===== config.mk =====
export PLATFORM = ihp-sg13g2
export DESIGN_NAME = apb4_rcu_seq
export DESIGN_NICKNAME = d
export VERILOG_FILES = /design/src/rtl/rcu_seq_pkg.sv /design/src/rtl/rcu_seq_cnt.sv /design/src/rtl/apb4_rcu_seq.sv
export SDC_FILE = /design/constraint.sdc
export NUM_CORES = 1
export LEC_CHECK = 0
export BUFFER_PORTS_ARGS = -buffer_cell sg13g2_buf_2
export CORE_MARGIN = 25
export CORE_UTILIZATION = 40
export CTS_BUF_LIST = sg13g2_buf_16
export CTS_CLUSTER_SIZE = 6
export DETAILED_ROUTE_END_ITERATION = 8
export SLEW_MARGIN = 40
export SYNTH_ARGS = -nofsm -noshare
export SYNTH_HDL_FRONTEND = slang
export SYNTH_SLANG_ARGS = --single-unit
export TNS_END_PERCENT = 100

===== constraint.sdc =====
create_clock -name clk_i -period 4.99 [get_ports clk_i]
set_input_delay 0.2495 -clock clk_i [delete_from_list [all_inputs] [get_ports clk_i]]
set_output_delay 0.2495 -clock clk_i [all_outputs]
set_load 0.02 [all_outputs]

===== src/rtl/rcu_seq_pkg.sv =====
// Shared types and constants for the RCU reset/clock-enable sequencer.
// Holds the FSM state encoding, the APB word map and the register reset values.
package rcu_seq_pkg;

    typedef enum logic [2:0] {
        ST_IDLE      = 3'd0,
        ST_WAIT_LOCK = 3'd1,
        ST_CH_EN     = 3'd2,
        ST_CH_RST    = 3'd3,
        ST_RUN       = 3'd4,
        ST_REASSERT  = 3'd5,
        ST_ERR       = 3'd6
    } state_e;

    localparam logic [3:0] REG_CTRL = 4'd0;
    localparam logic [3:0] REG_CHEN = 4'd1;
    localparam logic [3:0] REG_DLY  = 4'd2;
    localparam logic [3:0] REG_TMO  = 4'd3;
    localparam logic [3:0] REG_STAT = 4'd4;

    localparam logic [15:0] CHEN_RST = 16'hFFFF;
    localparam int unsigned DLY_RST  = 8;

endpackage


===== src/rtl/rcu_seq_cnt.sv =====
// Gap/timeout counter: load clears it, expires at max(lim,1)-1 and holds there.
// Latency: limit captured at load; exp_o is combinational from the count.
// Backpressure: none.
module rcu_seq_cnt #(
    parameter int W = 16
) (
    input  logic         clk_i,
    input  logic         rst_i,
    input  logic         load_i,
    input  logic [W-1:0] lim_i,
    output logic         exp_o
);

    logic [W-1:0] cnt_q;
    logic [W-1:0] end_q;

    always_ff @(posedge clk_i or posedge rst_i) begin
        if (rst_i) begin
            cnt_q <= '0;
            end_q <= '0;
        end else if (load_i) begin
            cnt_q <= '0;
            // A zero limit behaves like one so every timed step lasts at least a cycle.
            end_q <= (lim_i == '0) ? '0 : W'(lim_i - 1'b1);
        end else if (cnt_q != end_q) begin
            cnt_q <= cnt_q + 1'b1;
        end
    end

    assign exp_o = (cnt_q == end_q);

endmodule


===== src/rtl/apb4_rcu_seq.sv =====
// RCU sequencer: releases NUM_CH domains one by one after PLL lock, re-asserts on fault.
// Latency: APB zero wait states; START at T leaves IDLE at T+1; each channel costs 2*DLY.
// Backpressure: none, pready_o tied high.
module apb4_rcu_seq #(
    parameter int NUM_CH    = 6,
    parameter int DLY_WIDTH = 16
) (
    input  logic              clk_i,
    input  logic              rst_i,
    input  logic [31:0]       paddr_i,
    input  logic              psel_i,
    input  logic              penable_i,
    input  logic              pwrite_i,
    input  logic [31:0]       pwdata_i,
    output logic [31:0]       prdata_o,
    output logic              pready_o,
    output logic              pslverr_o,
    input  logic              pll_lock_i,
    input  logic              wdt_req_i,
    output logic [NUM_CH-1:0] clk_en_o,
    output logic [NUM_CH-1:0] rst_o,
    output logic              irq_o
);
    import rcu_seq_pkg::*;

    localparam logic [3:0] LAST_IDX = 4'(NUM_CH - 1);

    state_e                state_q, state_d;
    logic [3:0]            idx_q, idx_d;
    logic [NUM_CH-1:0]     en_q, en_d, rst_q, rst_d, chen_q, sel_q, sel_d;
    logic [DLY_WIDTH-1:0]  dly_q, tmo_q, cnt_lim;
    logic                  bypass_q, auto_en_q, auto_q, auto_d;
    logic                  done_q, terr_q, irq_q, irq_d;
    logic                  done_set, done_clr, terr_set, terr_clr;
    logic                  cnt_load, cnt_exp;
    logic                  acc_wr, acc_rd, start_p, swrst_p;
    logic                  lock_lost, reassert, busy;
    logic [3:0]            widx;
    logic [31:0]           rdata;
    logic                  unused_apb;

    assign widx     = paddr_i[5:2];
    assign acc_wr   = psel_i & penable_i & pwrite_i;
    assign acc_rd   = psel_i & penable_i & ~pwrite_i;
    assign swrst_p  = acc_wr && (widx == REG_CTRL) && pwdata_i[1];
    assign start_p  = acc_wr && (widx == REG_CTRL) && pwdata_i[0] && !pwdata_i[1];
    assign terr_clr = acc_wr && (widx == REG_STAT) && pwdata_i[2];

    assign unused_apb = ^{paddr_i[31:6], paddr_i[1:0], pwdata_i};

    always_ff @(posedge clk_i or posedge rst_i) begin
        if (rst_i) begin
            bypass_q  <= 1'b0;
            auto_en_q <= 1'b0;
            chen_q    <= CHEN_RST[NUM_CH-1:0];
            dly_q     <= DLY_WIDTH'(DLY_RST);
            tmo_q     <= '1;
        end else if (acc_wr) begin
            case (widx)
                REG_CTRL: begin
                    bypass_q  <= pwdata_i[2];
                    auto_en_q <= pwdata_i[3];
                end
                REG_CHEN: chen_q <= pwdata_i[NUM_CH-1:0];
                REG_DLY:  dly_q  <= pwdata_i[DLY_WIDTH-1:0];
                REG_TMO:  tmo_q  <= pwdata_i[DLY_WIDTH-1:0];
                default:  ;
            endcase
        end
    end

    always_ff @(posedge clk_i or posedge rst_i) begin
        if (rst_i) begin
            terr_q <= 1'b0;
            done_q <= 1'b0;
        end else begin
            if (terr_set)      terr_q <= 1'b1;
            else if (terr_clr) terr_q <= 1'b0;
            if (done_set)      done_q <= 1'b1;
            else if (done_clr) done_q <= 1'b0;
        end
    end

    always_ff @(posedge clk_i or posedge rst_i) begin
        if (rst_i) begin
            state_q <= ST_IDLE;
            idx_q   <= '0;
            en_q    <= '0;
            rst_q   <= '1;
            irq_q   <= 1'b0;
            auto_q  <= 1'b0;
        end else begin
            state_q <= state_d;
            idx_q   <= idx_d;
            en_q    <= en_d;
            rst_q   <= rst_d;
            irq_q   <= irq_d;
            auto_q  <= auto_d;
        end
    end

    assign sel_q     = NUM_CH'(1) << idx_q;
    assign lock_lost = !pll_lock_i && !bypass_q;
    assign reassert  = swrst_p || wdt_req_i || lock_lost;

    always_comb begin
        state_d  = state_q;
        idx_d    = idx_q;
        en_d     = en_q;
        rst_d    = rst_q;
        irq_d    = 1'b0;
        auto_d   = auto_q;
        done_set = 1'b0;
        done_clr = 1'b0;
        terr_set = 1'b0;
        case (state_q)
            ST_IDLE: begin
                if (swrst_p) begin
                    auto_d = 1'b0;
                end else if (start_p || auto_q) begin
                    auto_d  = 1'b0;
                    idx_d   = '0;
                    state_d = (bypass_q || pll_lock_i) ? ST_CH_EN : ST_WAIT_LOCK;
                end
            end
            ST_WAIT_LOCK: begin
                // Lock is expected to be low here, so only explicit requests re-assert.
                if (swrst_p || wdt_req_i) begin
                    state_d = ST_REASSERT;
                end else if (pll_lock_i || bypass_q) begin
                    state_d = ST_CH_EN;
                    idx_d   = '0;
                end else if (cnt_exp) begin
                    state_d  = ST_ERR;
                    terr_set = 1'b1;
                    irq_d    = 1'b1;
                end
            end
            ST_CH_EN: begin
                if (reassert) begin
                    state_d = ST_REASSERT;
                end else if (!(|(en_q & sel_q)) || cnt_exp) begin
                    // A disabled channel never got its enable set, so it advances at once.
                    if (|(en_q & sel_q)) begin
                        state_d = ST_CH_RST;
                        rst_d   = rst_q & ~sel_q;
                    end else if (idx_q == LAST_IDX) begin
                        state_d  = ST_RUN;
                        done_set = 1'b1;
                        irq_d    = 1'b1;
                    end else begin
                        idx_d = idx_q + 4'd1;
                    end
                end
            end
            ST_CH_RST: begin
                if (reassert) begin
                    state_d = ST_REASSERT;
                end else if (cnt_exp) begin
                    if (idx_q == LAST_IDX) begin
                        state_d  = ST_RUN;
                        done_set = 1'b1;
                        irq_d    = 1'b1;
                    end else begin
                        state_d = ST_CH_EN;
                        idx_d   = idx_q + 4'd1;
                    end
                end
            end
            ST_RUN: begin
                if (reassert) state_d = ST_REASSERT;
            end
            ST_REASSERT: begin
                if (cnt_exp) begin
                    state_d  = ST_IDLE;
                    idx_d    = '0;
                    en_d     = '0;
                    done_clr = 1'b1;
                    auto_d   = auto_en_q;
                end
            end
            ST_ERR: begin
                if (swrst_p) begin
                    state_d = ST_IDLE;
                    idx_d   = '0;
                end
            end
            default: state_d = ST_IDLE;
        endcase

        // Any state or channel change restarts the shared counter with the limit
        // that belongs to the step being entered.
        cnt_load = (state_d != state_q) || (idx_d != idx_q);
        sel_d    = NUM_CH'(1) << idx_d;
        cnt_lim  = (state_d == ST_WAIT_LOCK) ? tmo_q : dly_q;
        if (cnt_load && (state_d == ST_CH_EN))    en_d  = en_q | (chen_q & sel_d);
        if (cnt_load && (state_d == ST_REASSERT)) rst_d = '1;
    end

    rcu_seq_cnt #(
        .W(DLY_WIDTH)
    ) u_cnt (
        .clk_i (clk_i),
        .rst_i (rst_i),
        .load_i(cnt_load),
        .lim_i (cnt_lim),
        .exp_o (cnt_exp)
    );

    assign busy = (state_q == ST_WAIT_LOCK) || (state_q == ST_CH_EN) ||
                  (state_q == ST_CH_RST)    || (state_q == ST_REASSERT);

    always_comb begin
        rdata = '0;
        case (widx)
            REG_CTRL: rdata[3:2] = {auto_en_q, bypass_q};
            REG_CHEN: rdata[NUM_CH-1:0] = chen_q;
            REG_DLY:  rdata[DLY_WIDTH-1:0] = dly_q;
            REG_TMO:  rdata[DLY_WIDTH-1:0] = tmo_q;
            REG_STAT: begin
                rdata[0]    = busy;
                rdata[1]    = done_q;
                rdata[2]    = terr_q;
                rdata[6:4]  = state_q;
                rdata[11:8] = idx_q;
            end
            default: ;
        endcase
    end

    assign prdata_o  = acc_rd ? rdata : 32'd0;
    assign pready_o  = 1'b1;
    assign pslverr_o = 1'b0;
    assign clk_en_o  = en_q;
    assign rst_o     = rst_q;
    assign irq_o     = irq_q;

endmodule


==> results of run 1 <==
## kinds of logic (layout without fill, tap and decap cells)
kind of cell,after synthesis,after routing,share of synthesized area
buffers and inverters,96,148,0.0713
xor gates and xnor gates,51,51,0.0687
other,2,18,0.00135
AOI/OAI and AO/OA,112,112,0.107
and+or+nand+nor,283,283,0.234
muxes,51,51,0.0863
DFF,95,95,0.432
## placed cells by master (no fill, tap or decap), drive strengths merged, types with 15 or more instances in the layout
master    n
inv      26
nor2     78
or2      20
a21oi    36
nor3     19
nand3    20
buf     122
nand2    61
o21ai    45
xor2     37
dfrbpq   95
and2     15
mux2     51
tielo    17
nor4     16
a221oi   16
## power groups by stage
stage | sequential, mW | combinational, mW | clock, mW
finish | 1.27 | 0.726 | 0.720
detailed placement | 1.28 | 0.720 | 0
global placement | 1.28 | 0.707 | 0
floorplan | 1.25 | 0.658 | 0
global route | 1.29 | 0.803 | 0.753
CTS | 1.28 | 0.722 | 0.726
## routing by layer
layer | track usage | vias up | routed length (µm)
Metal2 | 0.154 | 2286 | 11100
Metal1 | - | 2526 | -
Metal4 | 0.00116 | 0 | 645
Metal5 | 0 | - | 0
Metal3 | 0.102 | 138 | 9710
## critical path: stages (launching register included)
cell,delay (ns)
dfrbpq_1,0.20
xor2_1,0.13
nor4_1,0.24
nand4_1,0.26
buf_1,0.21
buf_1,0.16
a221oi_1,0.25
nor4_1,0.08
nor4_1,0.16
nand4_1,0.29
buf_1,0.20
buf_1,0.16
buf_1,0.19
mux2_1,0.17
## sequential cells by signal, indices dropped and copies added (netlist names)
| register | count |
|---|---|
| auto_q | 1 |
| irq_o | 1 |
| bypass_q | 1 |
| tmo_q | 16 |
| idx_q | 4 |
| clk_en_o | 6 |
| terr_q | 1 |
| rst_o | 6 |
| state_q | 3 |
| dly_q | 16 |
| chen_q | 6 |
| auto_en_q | 1 |
| done_q | 1 |
| u_cnt.end_q | 16 |
| u_cnt.cnt_q | 16 |
## final cells by class
cell class	instances	area, µm²	area share
repair buffers	105	862	0.0725
tie cells	18	131	0.0110
inverters	25	136	0.0114
multi-input cells	497	5330	0.448
flip-flops and latches	95	4650	0.391
clock inverters	1	5.44	0.000458
clock buffers	17	771	0.0648
## path summary, 6_finish.rpt
check,from,endpoint,slack (ns),cells past startpoint
worst max-delay path,u_cnt.cnt_q[5]$_DFFE_PP0P_,u_cnt.end_q[4]$_DFFE_PP0P_,2.17,13
worst min-delay path,pwdata_i[15],tmo_q[15]$_DFFE_PP1P_,0.18,2
worst max register to register,u_cnt.cnt_q[5]$_DFFE_PP0P_,u_cnt.end_q[4]$_DFFE_PP0P_,2.17,13
worst min register to register,rst_o[0]$_DFFE_PP1P_,rst_o[0]$_DFFE_PP1P_,0.28,2
max in group asynchronous,rst_i,u_cnt.end_q[11]$_DFFE_PP0P_,3.62,6
min in group asynchronous,rst_i,rst_o[0]$_DFFE_PP1P_,0.45,2
## per-stage QoR
| step | hold WS (ns) | instances | setup slack [ns] | utilization | cell area, µm² |
|---|---|---|---|---|---|
| after floorplan | 0.262 | 706 | 2.89 | - | 10900 |
| after global placement | 0.274 | 740 | 2.21 | 0.419 | 11100 |
| after detailed placement | 0.276 | 740 | 2.20 | 0.419 | 11100 |
| after CTS | 0.164 | 758 | 2.16 | 0.448 | 11900 |
| after global routing | 0.163 | 758 | 1.80 | 0.448 | 11900 |
| final | 0.184 | 758 | 2.17 | 0.448 | 11900 |
==> impl_metrics.prom, run 1 <==
# TYPE chip_impl_metric gauge
chip_impl_metric{name="dp_hpwl",unit="µm"} 17300
chip_impl_info{name="synthFlopType",value="dfrbpq_1"} 1
chip_impl_info{name="ctsRootBufferMaster",value="buf_16"} 1
chip_impl_metric{name="power",unit="mW"} 2.72
chip_impl_info{name="critical_path.endpoint_type",value="flop"} 1
chip_impl_metric{name="netSwitchingPower",unit="µW"} 661
chip_impl_metric{name="timing_worst_slew_pin_value",unit="ns"} 0.394
chip_impl_metric{name="grt_pass1_vias",unit=""} 5094
chip_impl_metric{name="die_height",unit="µm"} 214
chip_impl_info{name="violations",value="fanout limit"} 1
chip_impl_metric{name="grt_util_all_layers",unit=""} 0.0629
chip_impl_info{name="grt_setup_unrepaired",value="false"} 1
chip_impl_metric{name="postSynthRegisterBits",unit=""} 95
chip_impl_metric{name="number_of_cells_upsized_or_downsized_after_cts",unit=""} 0
chip_impl_metric{name="htree_levels",unit=""} 4
chip_impl_metric{name="internal-power",unit="mW"} 2.06
chip_impl_metric{name="core",unit="µm²"} 26500
chip_impl_metric{name="antennaDiodeCount",unit=""} 0
chip_impl_info{name="hold_class",value="in2reg"} 1
chip_impl_info{name="worst-setup-path-type",value="reg2reg"} 1
chip_impl_metric{name="maximum_achievable_frequency",unit="MHz"} 354
chip_impl_metric{name="placement_rows",unit=""} 43
chip_impl_metric{name="synthDistinctLibCells",unit=""} 35
chip_impl_metric{name="cts_max_path_buffers",unit=""} 2
chip_impl_metric{name="grt_antenna_before_repair",unit=""} 0
chip_impl_metric{name="flow.area_growth_from_synthesis",unit="%"} 10.4
chip_impl_metric{name="route.detailed.vias_per_inst",unit=""} 6.53
chip_impl_metric{name="worst_ep_arrival_time",unit="ns"} 2.92
chip_impl_metric{name="ant_nets",unit=""} 0
chip_impl_info{name="setup.worst_path.start_class",value="flop"} 1
chip_impl_metric{name="p_leak",unit="nW"} 971
chip_impl_metric{name="crit_path_max_fanout",unit=""} 8
chip_impl_metric{name="drt_first_pass_iters",unit=""} 4
chip_impl_metric{name="grt_remaining_overflow",unit=""} 0
chip_impl_info{name="yosysTopAreaCell",value="dfrbpq_1"} 1
chip_impl_metric{name="wire_per_inst",unit="µm"} 28.4
chip_impl_info{name="status",value="complete, but fails checks"} 1
chip_impl_metric{name="grt_pass1_wl",unit="µm"} 33500
chip_impl_metric{name="clock_buffers_created_by_tritoncts",unit=""} 17
chip_impl_metric{name="port-buffer-count",unit=""} 55
chip_impl_metric{name="worstPathRequired",unit="ns"} 5.08
chip_impl_metric{name="top_level_ports",unit=""} 118
chip_impl_metric{name="final_max_slew_viol_count",unit=""} 0
chip_impl_metric{name="post-synth-top-area-fraction",unit=""} 0.432
chip_impl_metric{name="die_area",unit="µm²"} 45800
chip_impl_metric{name="drc",unit=""} 0
chip_impl_metric{name="synth.yosys.seq_area_share",unit=""} 0.432
chip_impl_metric{name="number_of_post_cts_setup_repair_buffers",unit=""} 0
chip_impl_metric{name="initial_core_util",unit=""} 0.406
chip_impl_metric{name="clk_latency",unit="ns"} 0.22
chip_impl_metric{name="detail_route.wirelength",unit="µm"} 21500
chip_impl_metric{name="nets",unit=""} 830
chip_impl_metric{name="cellPowerDensity",unit="nW/µm²"} 229
chip_impl_metric{name="fanout_violations",unit=""} 1
chip_impl_metric{name="clk_transition_reported_paths",unit="ns"} 0.03
chip_impl_info{name="synth.top_cells.by_area",value="dfrbpq_1, mux2_1, nor2_1, xor2_1, nand2_1"} 1
chip_impl_metric{name="num_tap_cells",unit=""} 0
chip_impl_metric{name="dieWidth",unit="µm"} 214
chip_impl_metric{name="timing.final.setup_violations",unit=""} 0
chip_impl_metric{name="n_fill_cell",unit=""} 1605
chip_impl_metric{name="synth.yosys.warnings",unit=""} 1
chip_impl_metric{name="setup-tns-final",unit="ns"} 0
chip_impl_metric{name="syn_avg_cell_area",unit="µm²"} 15.6
chip_impl_metric{name="syn_area",unit="µm²"} 10800
chip_impl_info{name="tritoncts_clock_tree",value="done"} 1
chip_impl_info{name="synthMostInstantiatedCell",value="dfrbpq_1"} 1
chip_impl_metric{name="post_cts_hold_buffer_count",unit=""} 0
chip_impl_metric{name="sw_frac_of_total",unit=""} 0.243
chip_impl_metric{name="drt_iter0_markers",unit=""} 304
chip_impl_metric{name="clock_network_fraction_of_design_power",unit=""} 0.265
chip_impl_metric{name="cap_violations",unit=""} 0
chip_impl_metric{name="grt_start_max_net_pins",unit=""} 17
chip_impl_metric{name="vdd_drop_max",unit="mV"} 2.68
chip_impl_metric{name="final_min_period_over_clock_period",unit=""} 0.566
chip_impl_info{name="synth_common_cells",value="dfrbpq_1, nor2_1, nand2_1"} 1
chip_impl_metric{name="relSlewSlack",unit=""} 0.843
chip_impl_metric{name="vias",unit=""} 4950
chip_impl_metric{name="post_route_cells_drive_above_1_share",unit=""} 0.108
chip_impl_metric{name="p_comb_frac",unit=""} 0.267
chip_impl_metric{name="report.final.hold_viol_count",unit=""} 0
chip_impl_metric{name="fin_skew",unit="ns"} 0.00652
chip_impl_metric{name="numClockSinks",unit=""} 95
chip_impl_metric{name="p_seq_frac",unit=""} 0.469
chip_impl_metric{name="finalWeightedCongestion",unit=""} 0.539
chip_impl_metric{name="post_synth_inst_count",unit=""} 690
chip_impl_metric{name="min_period",unit="ns"} 2.82
No activity file was read; power rests on OpenSTA's default activity.
==> inputs of run 2 (changes only) <==
Clock period 4.99 ns to 2.9 ns, I/O delays scaled along.
==> impl_metrics.prom, run 2 (synthesis results as in run 1) <==
# TYPE chip_impl_metric gauge
chip_impl_metric{name="drt_iter0_markers",unit=""} 426
chip_impl_metric{name="cellPowerDensity",unit="nW/µm²"} 396
chip_impl_metric{name="cts_max_path_buffers",unit=""} 2
chip_impl_metric{name="fin_skew",unit="ns"} 0.00470
chip_impl_metric{name="maximum_achievable_frequency",unit="MHz"} 395
chip_impl_info{name="worst-setup-path-type",value="reg2reg"} 1
chip_impl_info{name="ctsRootBufferMaster",value="buf_16"} 1
chip_impl_metric{name="final_min_period_over_clock_period",unit=""} 0.874
chip_impl_metric{name="cap_violations",unit=""} 0
chip_impl_metric{name="metal3_layer_wire_length_in_the_routed_design",unit="µm"} 9810
chip_impl_metric{name="placement_cell_area",unit="µm²"} 11200
chip_impl_metric{name="number_of_post_cts_setup_repair_buffers",unit=""} 0
chip_impl_metric{name="flow.area_growth_from_synthesis",unit="%"} 10.8
chip_impl_info{name="setup.worst_path.start_class",value="flop"} 1
chip_impl_metric{name="grt_start_max_net_pins",unit=""} 17
chip_impl_metric{name="fanout_violations",unit=""} 1
chip_impl_metric{name="worstPathRequired",unit="ns"} 2.99
chip_impl_metric{name="route.detailed.vias_per_inst",unit=""} 6.58
chip_impl_metric{name="grt_antenna_before_repair",unit=""} 0
chip_impl_metric{name="p_seq_frac",unit=""} 0.463
chip_impl_metric{name="netSwitchingPower",unit="mW"} 1.16
chip_impl_metric{name="metal2_routed_length",unit="µm"} 10900
chip_impl_metric{name="metal4_wire_length",unit="µm"} 909
chip_impl_metric{name="clock_network_fraction_of_design_power",unit=""} 0.262
chip_impl_metric{name="crit_path_max_fanout",unit=""} 8
chip_impl_metric{name="stdcell_count",unit=""} 762
chip_impl_metric{name="antennaDiodeCount",unit=""} 0
chip_impl_metric{name="drc",unit=""} 0
chip_impl_metric{name="initial_core_util",unit=""} 0.406
chip_impl_info{name="commonest_cells_after_routing_fill_and_taps_aside",value="dfrbpq_1, nor2_1, nand2_1, buf_2, buf_1"} 1
chip_impl_metric{name="placement_rows",unit=""} 43
chip_impl_metric{name="top_level_ports",unit=""} 118
chip_impl_info{name="tritoncts_clock_tree",value="done"} 1
chip_impl_metric{name="placed_cells",unit=""} 744
chip_impl_metric{name="min_period",unit="ns"} 2.53
chip_impl_metric{name="grt_remaining_overflow",unit=""} 0
chip_impl_metric{name="final_core_util",unit=""} 0.450
chip_impl_info{name="status",value="complete, but fails checks"} 1
chip_impl_metric{name="final_max_slew_viol_count",unit=""} 0
chip_impl_metric{name="internal-power",unit="mW"} 3.57
chip_impl_metric{name="num_tap_cells",unit=""} 0
chip_impl_metric{name="core",unit="µm²"} 26500
chip_impl_metric{name="ant_nets",unit=""} 0
chip_impl_metric{name="vdd_drop_max",unit="mV"} 3.87
chip_impl_metric{name="p_comb_frac",unit=""} 0.275
chip_impl_metric{name="detail_route.wirelength",unit="µm"} 21700
chip_impl_metric{name="number_of_cells_upsized_or_downsized_after_cts",unit=""} 0
chip_impl_metric{name="post_route_cells_drive_above_1_share",unit=""} 0.113
chip_impl_metric{name="drt_first_pass_iters",unit=""} 4
chip_impl_metric{name="grt_pass1_wl",unit="µm"} 33600
chip_impl_metric{name="relSlewSlack",unit=""} 0.773
chip_impl_metric{name="placement.setup.worst_slack",unit="ns"} 0.397
chip_impl_metric{name="finalWeightedCongestion",unit=""} 0.551
chip_impl_info{name="highest_layer",value="Metal5"} 1
chip_impl_metric{name="dp_hpwl",unit="µm"} 17400
chip_impl_metric{name="clk_transition_reported_paths",unit="ns"} 0.02
chip_impl_metric{name="setup-tns-final",unit="ns"} 0
chip_impl_info{name="violations",value="fanout limit"} 1
chip_impl_metric{name="grt_util_all_layers",unit=""} 0.0634
chip_impl_metric{name="clk_latency",unit="ns"} 0.21
chip_impl_info{name="hold_class",value="in2reg"} 1
chip_impl_metric{name="die_height",unit="µm"} 214
chip_impl_metric{name="timing.final.setup_violations",unit=""} 0
chip_impl_metric{name="grt_pass1_vias",unit=""} 5153
chip_impl_metric{name="nets",unit=""} 834
chip_impl_metric{name="worst_ep_arrival_time",unit="ns"} 2.63
chip_impl_metric{name="vias",unit=""} 5017
chip_impl_metric{name="htree_levels",unit=""} 4
chip_impl_metric{name="dieWidth",unit="µm"} 214
chip_impl_metric{name="power",unit="mW"} 4.73
chip_impl_metric{name="die_area",unit="µm²"} 45800
chip_impl_metric{name="port-buffer-count",unit=""} 55
chip_impl_metric{name="sw_frac_of_total",unit=""} 0.246
chip_impl_info{name="grt_setup_unrepaired",value="false"} 1
chip_impl_metric{name="clock_buffers_created_by_tritoncts",unit=""} 17
chip_impl_metric{name="numClockSinks",unit=""} 95
chip_impl_metric{name="postLayoutSetupSlackWorst",unit="ns"} 0.366
chip_impl_metric{name="post_cts_hold_buffer_count",unit=""} 0
chip_impl_info{name="layout.cells.most_common",value="dfrbpq_1"} 1
chip_impl_metric{name="wire_per_inst",unit="µm"} 28.4
chip_impl_metric{name="layout.cell_area.non_filler",unit="µm²"} 11900
chip_impl_metric{name="final.hold.worst_slack",unit="ns"} 0.0788
chip_impl_metric{name="report.final.hold_viol_count",unit=""} 0
chip_impl_metric{name="p_leak",unit="nW"} 976
chip_impl_info{name="critical_path.endpoint_type",value="flop"} 1
chip_impl_metric{name="timing_worst_slew_pin_value",unit="ns"} 0.570
-- run 2: area by class of cell --
class / count / area, µm²
Fill cell: 1592 / 14600
Inverter: 25 / 136
Clock inverter: 1 / 5.44
Clock buffer: 17 / 771
Multi-Input combinational cell: 497 / 5330
Tie cell: 18 / 131
Timing Repair Buffer: 109 / 898
Sequential cell: 95 / 4650
-- run 2: layer usage --
metal	up-vias	global-route usage
Metal1	2536	-
Metal2	2328	0.150
Metal3	151	0.105
Metal4	2	0.00348
Metal5	-	0
-- run 2: worst paths after layout --
kind                                               end  cells after the start                  startpoint  slack (ns)
setup / recovery           u_cnt.cnt_q[10]$_DFFE_PP0P_                     12  u_cnt.cnt_q[5]$_DFFE_PP0P_        0.37
min in group asynchronous         rst_o[2]$_DFFE_PP1P_                      2                       rst_i        0.27
hold reg to reg                   rst_o[3]$_DFFE_PP1P_                      2        rst_o[3]$_DFFE_PP1P_        0.28
max in group asynchronous        tmo_q[10]$_DFFE_PP1P_                      5                       rst_i        1.91
hold / removal                   tmo_q[15]$_DFFE_PP1P_                      2                pwdata_i[15]        0.08
setup reg to reg           u_cnt.cnt_q[10]$_DFFE_PP0P_                     12  u_cnt.cnt_q[5]$_DFFE_PP0P_        0.37
-- run 2: power by group through the flow --
stage	combinational [mW]	sequential (mW)	clock [mW]
global placement	1.26	2.20	0
finish	1.30	2.19	1.24
floorplan	1.13	2.15	0
CTS	1.29	2.19	1.26
detailed placement	1.28	2.21	0
global route	1.43	2.21	1.30
-- run 2: worst max-delay path, stage by stage (launching register included) --
cell	delay, ns
dfrbpq_1	0.20
xor2_1	0.12
nor4_1	0.27
nand4_1	0.25
buf_1	0.20
buf_2	0.15
a221oi_1	0.20
nor4_1	0.08
nor4_1	0.15
nand4_1	0.36
buf_1	0.21
buf_2	0.15
nor2_1	0.07
==> inputs of run 3 (changes only) <==
Settings changed: MAX_ROUTING_LAYER set to Metal4.
==> impl_metrics.prom, run 3 (synthesis results as in run 1) <==
# TYPE chip_impl_metric gauge
chip_impl_info{name="setup.worst_path.start_class",value="flop"} 1
chip_impl_metric{name="numClockSinks",unit=""} 95
chip_impl_metric{name="post_cts_hold_buffer_count",unit=""} 0
chip_impl_metric{name="grt_pass1_wl",unit="µm"} 33700
chip_impl_metric{name="final_min_period_over_clock_period",unit=""} 0.881
chip_impl_metric{name="post_route_cells_drive_above_1_share",unit=""} 0.113
chip_impl_metric{name="antennaDiodeCount",unit=""} 0
chip_impl_metric{name="power",unit="mW"} 4.73
chip_impl_metric{name="metal3_layer_wire_length_in_the_routed_design",unit="µm"} 9840
chip_impl_metric{name="timing_worst_slew_pin_value",unit="ns"} 0.562
chip_impl_metric{name="number_of_cells_upsized_or_downsized_after_cts",unit=""} 0
chip_impl_metric{name="placement_rows",unit=""} 43
chip_impl_metric{name="drt_iter0_markers",unit=""} 362
chip_impl_metric{name="multi_input_comb_area",unit="µm²"} 5330
chip_impl_metric{name="route.detailed.vias_per_inst",unit=""} 6.62
chip_impl_metric{name="crit_path_max_fanout",unit=""} 8
chip_impl_metric{name="seqCellArea",unit="µm²"} 4650
chip_impl_metric{name="maximum_achievable_frequency",unit="MHz"} 392
chip_impl_metric{name="ant_nets",unit=""} 0
chip_impl_metric{name="cap_violations",unit=""} 0
chip_impl_metric{name="core",unit="µm²"} 26500
chip_impl_metric{name="report.final.hold_viol_count",unit=""} 0
chip_impl_metric{name="timing.final.setup_violations",unit=""} 0
chip_impl_metric{name="grt_util_all_layers",unit=""} 0.0879
chip_impl_metric{name="die_area",unit="µm²"} 45800
chip_impl_metric{name="worst_ep_arrival_time",unit="ns"} 2.65
chip_impl_metric{name="cellPowerDensity",unit="nW/µm²"} 397
chip_impl_metric{name="initial_core_util",unit=""} 0.406
chip_impl_metric{name="p_leak",unit="nW"} 976
chip_impl_metric{name="detail_route.wirelength",unit="µm"} 21600
chip_impl_metric{name="port-buffer-count",unit=""} 55
chip_impl_metric{name="wire_per_inst",unit="µm"} 28.4
chip_impl_metric{name="vias",unit=""} 5045
chip_impl_metric{name="fin_skew",unit="ns"} 0.00432
chip_impl_metric{name="drc",unit=""} 0
chip_impl_metric{name="grt_start_max_net_pins",unit=""} 17
chip_impl_metric{name="htree_levels",unit=""} 4
chip_impl_metric{name="grt_antenna_before_repair",unit=""} 0
chip_impl_metric{name="grt_pass1_vias",unit=""} 5182
chip_impl_metric{name="dp_hpwl",unit="µm"} 17400
chip_impl_metric{name="n_fill_cell",unit=""} 1592
chip_impl_metric{name="fanout_violations",unit=""} 1
chip_impl_info{name="violations",value="fanout limit"} 1
chip_impl_metric{name="setup-tns-final",unit="ns"} 0
chip_impl_metric{name="drt_first_pass_iters",unit=""} 5
chip_impl_metric{name="grt_remaining_overflow",unit=""} 0
chip_impl_info{name="grt_setup_unrepaired",value="false"} 1
chip_impl_metric{name="placement_cell_area",unit="µm²"} 11200
chip_impl_info{name="layout.cells.most_common",value="dfrbpq_1"} 1
chip_impl_metric{name="metal4_wire_length",unit="µm"} 1030
chip_impl_info{name="worst-setup-path-type",value="reg2reg"} 1
chip_impl_info{name="tritoncts_clock_tree",value="done"} 1
chip_impl_info{name="ctsRootBufferMaster",value="buf_16"} 1
chip_impl_metric{name="flow.area_growth_from_synthesis",unit="%"} 10.8
chip_impl_info{name="critical_path.endpoint_type",value="flop"} 1
chip_impl_info{name="hold_class",value="in2reg"} 1
chip_impl_metric{name="finalWeightedCongestion",unit=""} 0.686
chip_impl_metric{name="worstPathRequired",unit="ns"} 2.99
chip_impl_info{name="status",value="complete, but fails checks"} 1
chip_impl_metric{name="clock_buffers_created_by_tritoncts",unit=""} 17
chip_impl_metric{name="cts_max_path_buffers",unit=""} 2
chip_impl_metric{name="metal2_routed_length",unit="µm"} 10800
chip_impl_metric{name="layout.cell_area.non_filler",unit="µm²"} 11900
chip_impl_metric{name="dieWidth",unit="µm"} 214
chip_impl_metric{name="vdd_drop_max",unit="mV"} 3.87
chip_impl_metric{name="final_max_slew_viol_count",unit=""} 0
chip_impl_metric{name="number_of_post_cts_setup_repair_buffers",unit=""} 0
chip_impl_metric{name="min_period",unit="ns"} 2.55
chip_impl_metric{name="top_level_ports",unit=""} 118
chip_impl_metric{name="nets",unit=""} 834
chip_impl_metric{name="clk_transition_reported_paths",unit="ns"} 0.02
chip_impl_metric{name="num_tap_cells",unit=""} 0
chip_impl_metric{name="clk_latency",unit="ns"} 0.22
chip_impl_metric{name="relSlewSlack",unit=""} 0.776
chip_impl_metric{name="die_height",unit="µm"} 214
chip_impl_info{name="commonest_cells_after_routing_fill_and_taps_aside",value="dfrbpq_1, nor2_1, nand2_1, buf_2, buf_1"} 1
[run 3: layout make-up]
type                       count  area share
clock inverter                 1    0.000456
inverter                      25      0.0114
multi-input combinational    497       0.447
sequential                    95       0.390
clock buffer                  17      0.0646
timing repair buffer         109      0.0753
tie                           18      0.0110
[run 3: through the flow]
| stage | instances | hold slack (ns) | utilization | worst slack, ns |
|---|---|---|---|---|
| finish | 762 | 0.0786 | 0.450 | 0.346 |
| global route | 762 | 0.0467 | 0.450 | 0.101 |
| floorplan | 706 | 0.217 | - | 0.909 |
| CTS | 762 | 0.0485 | 0.450 | 0.369 |
| detailed placement | 744 | 0.278 | 0.420 | 0.397 |
| global placement | 744 | 0.274 | 0.420 | 0.413 |
[run 3: critical path, stage by stage (launching register included)]
cell and delay [ns]:
dfrbpq_1 0.20, xor2_1 0.12, nor4_1 0.27, nand4_1 0.25, buf_1 0.21, buf_2 0.15
a221oi_1 0.19, nor4_1 0.08, nor4_1 0.15, nand4_1 0.37, buf_1 0.21, buf_2 0.15
nor2_1 0.07
[run 3: worst paths after layout]
| check | from | end | slack (ns) | cells past startpoint |
|---|---|---|---|---|
| min in group asynchronous | rst_i | rst_o[2]$_DFFE_PP1P_ | 0.27 | 2 |
| max in group asynchronous | rst_i | tmo_q[10]$_DFFE_PP1P_ | 1.90 | 5 |
| min reg2reg | rst_o[0]$_DFFE_PP1P_ | rst_o[0]$_DFFE_PP1P_ | 0.28 | 2 |
| max reg2reg | u_cnt.cnt_q[5]$_DFFE_PP0P_ | u_cnt.cnt_q[10]$_DFFE_PP0P_ | 0.35 | 12 |
| min | pwdata_i[15] | tmo_q[15]$_DFFE_PP1P_ | 0.08 | 2 |
| max | u_cnt.cnt_q[5]$_DFFE_PP0P_ | u_cnt.cnt_q[10]$_DFFE_PP0P_ | 0.35 | 12 |
[run 3: layer usage]
layer   up-vias  global-route usage  share of wire
Metal1     2537                   -              -
Metal2     2332               0.151           0.50
Metal3      176               0.105           0.45
Metal4        0             0.00348          0.047
Metal5        -                   -              0
[run 3: power breakdown]
part | switching, mW | internal, mW
Sequential | 0.131 | 2.06
Combinational | 0.637 | 0.660
Clock | 0.394 | 0.846
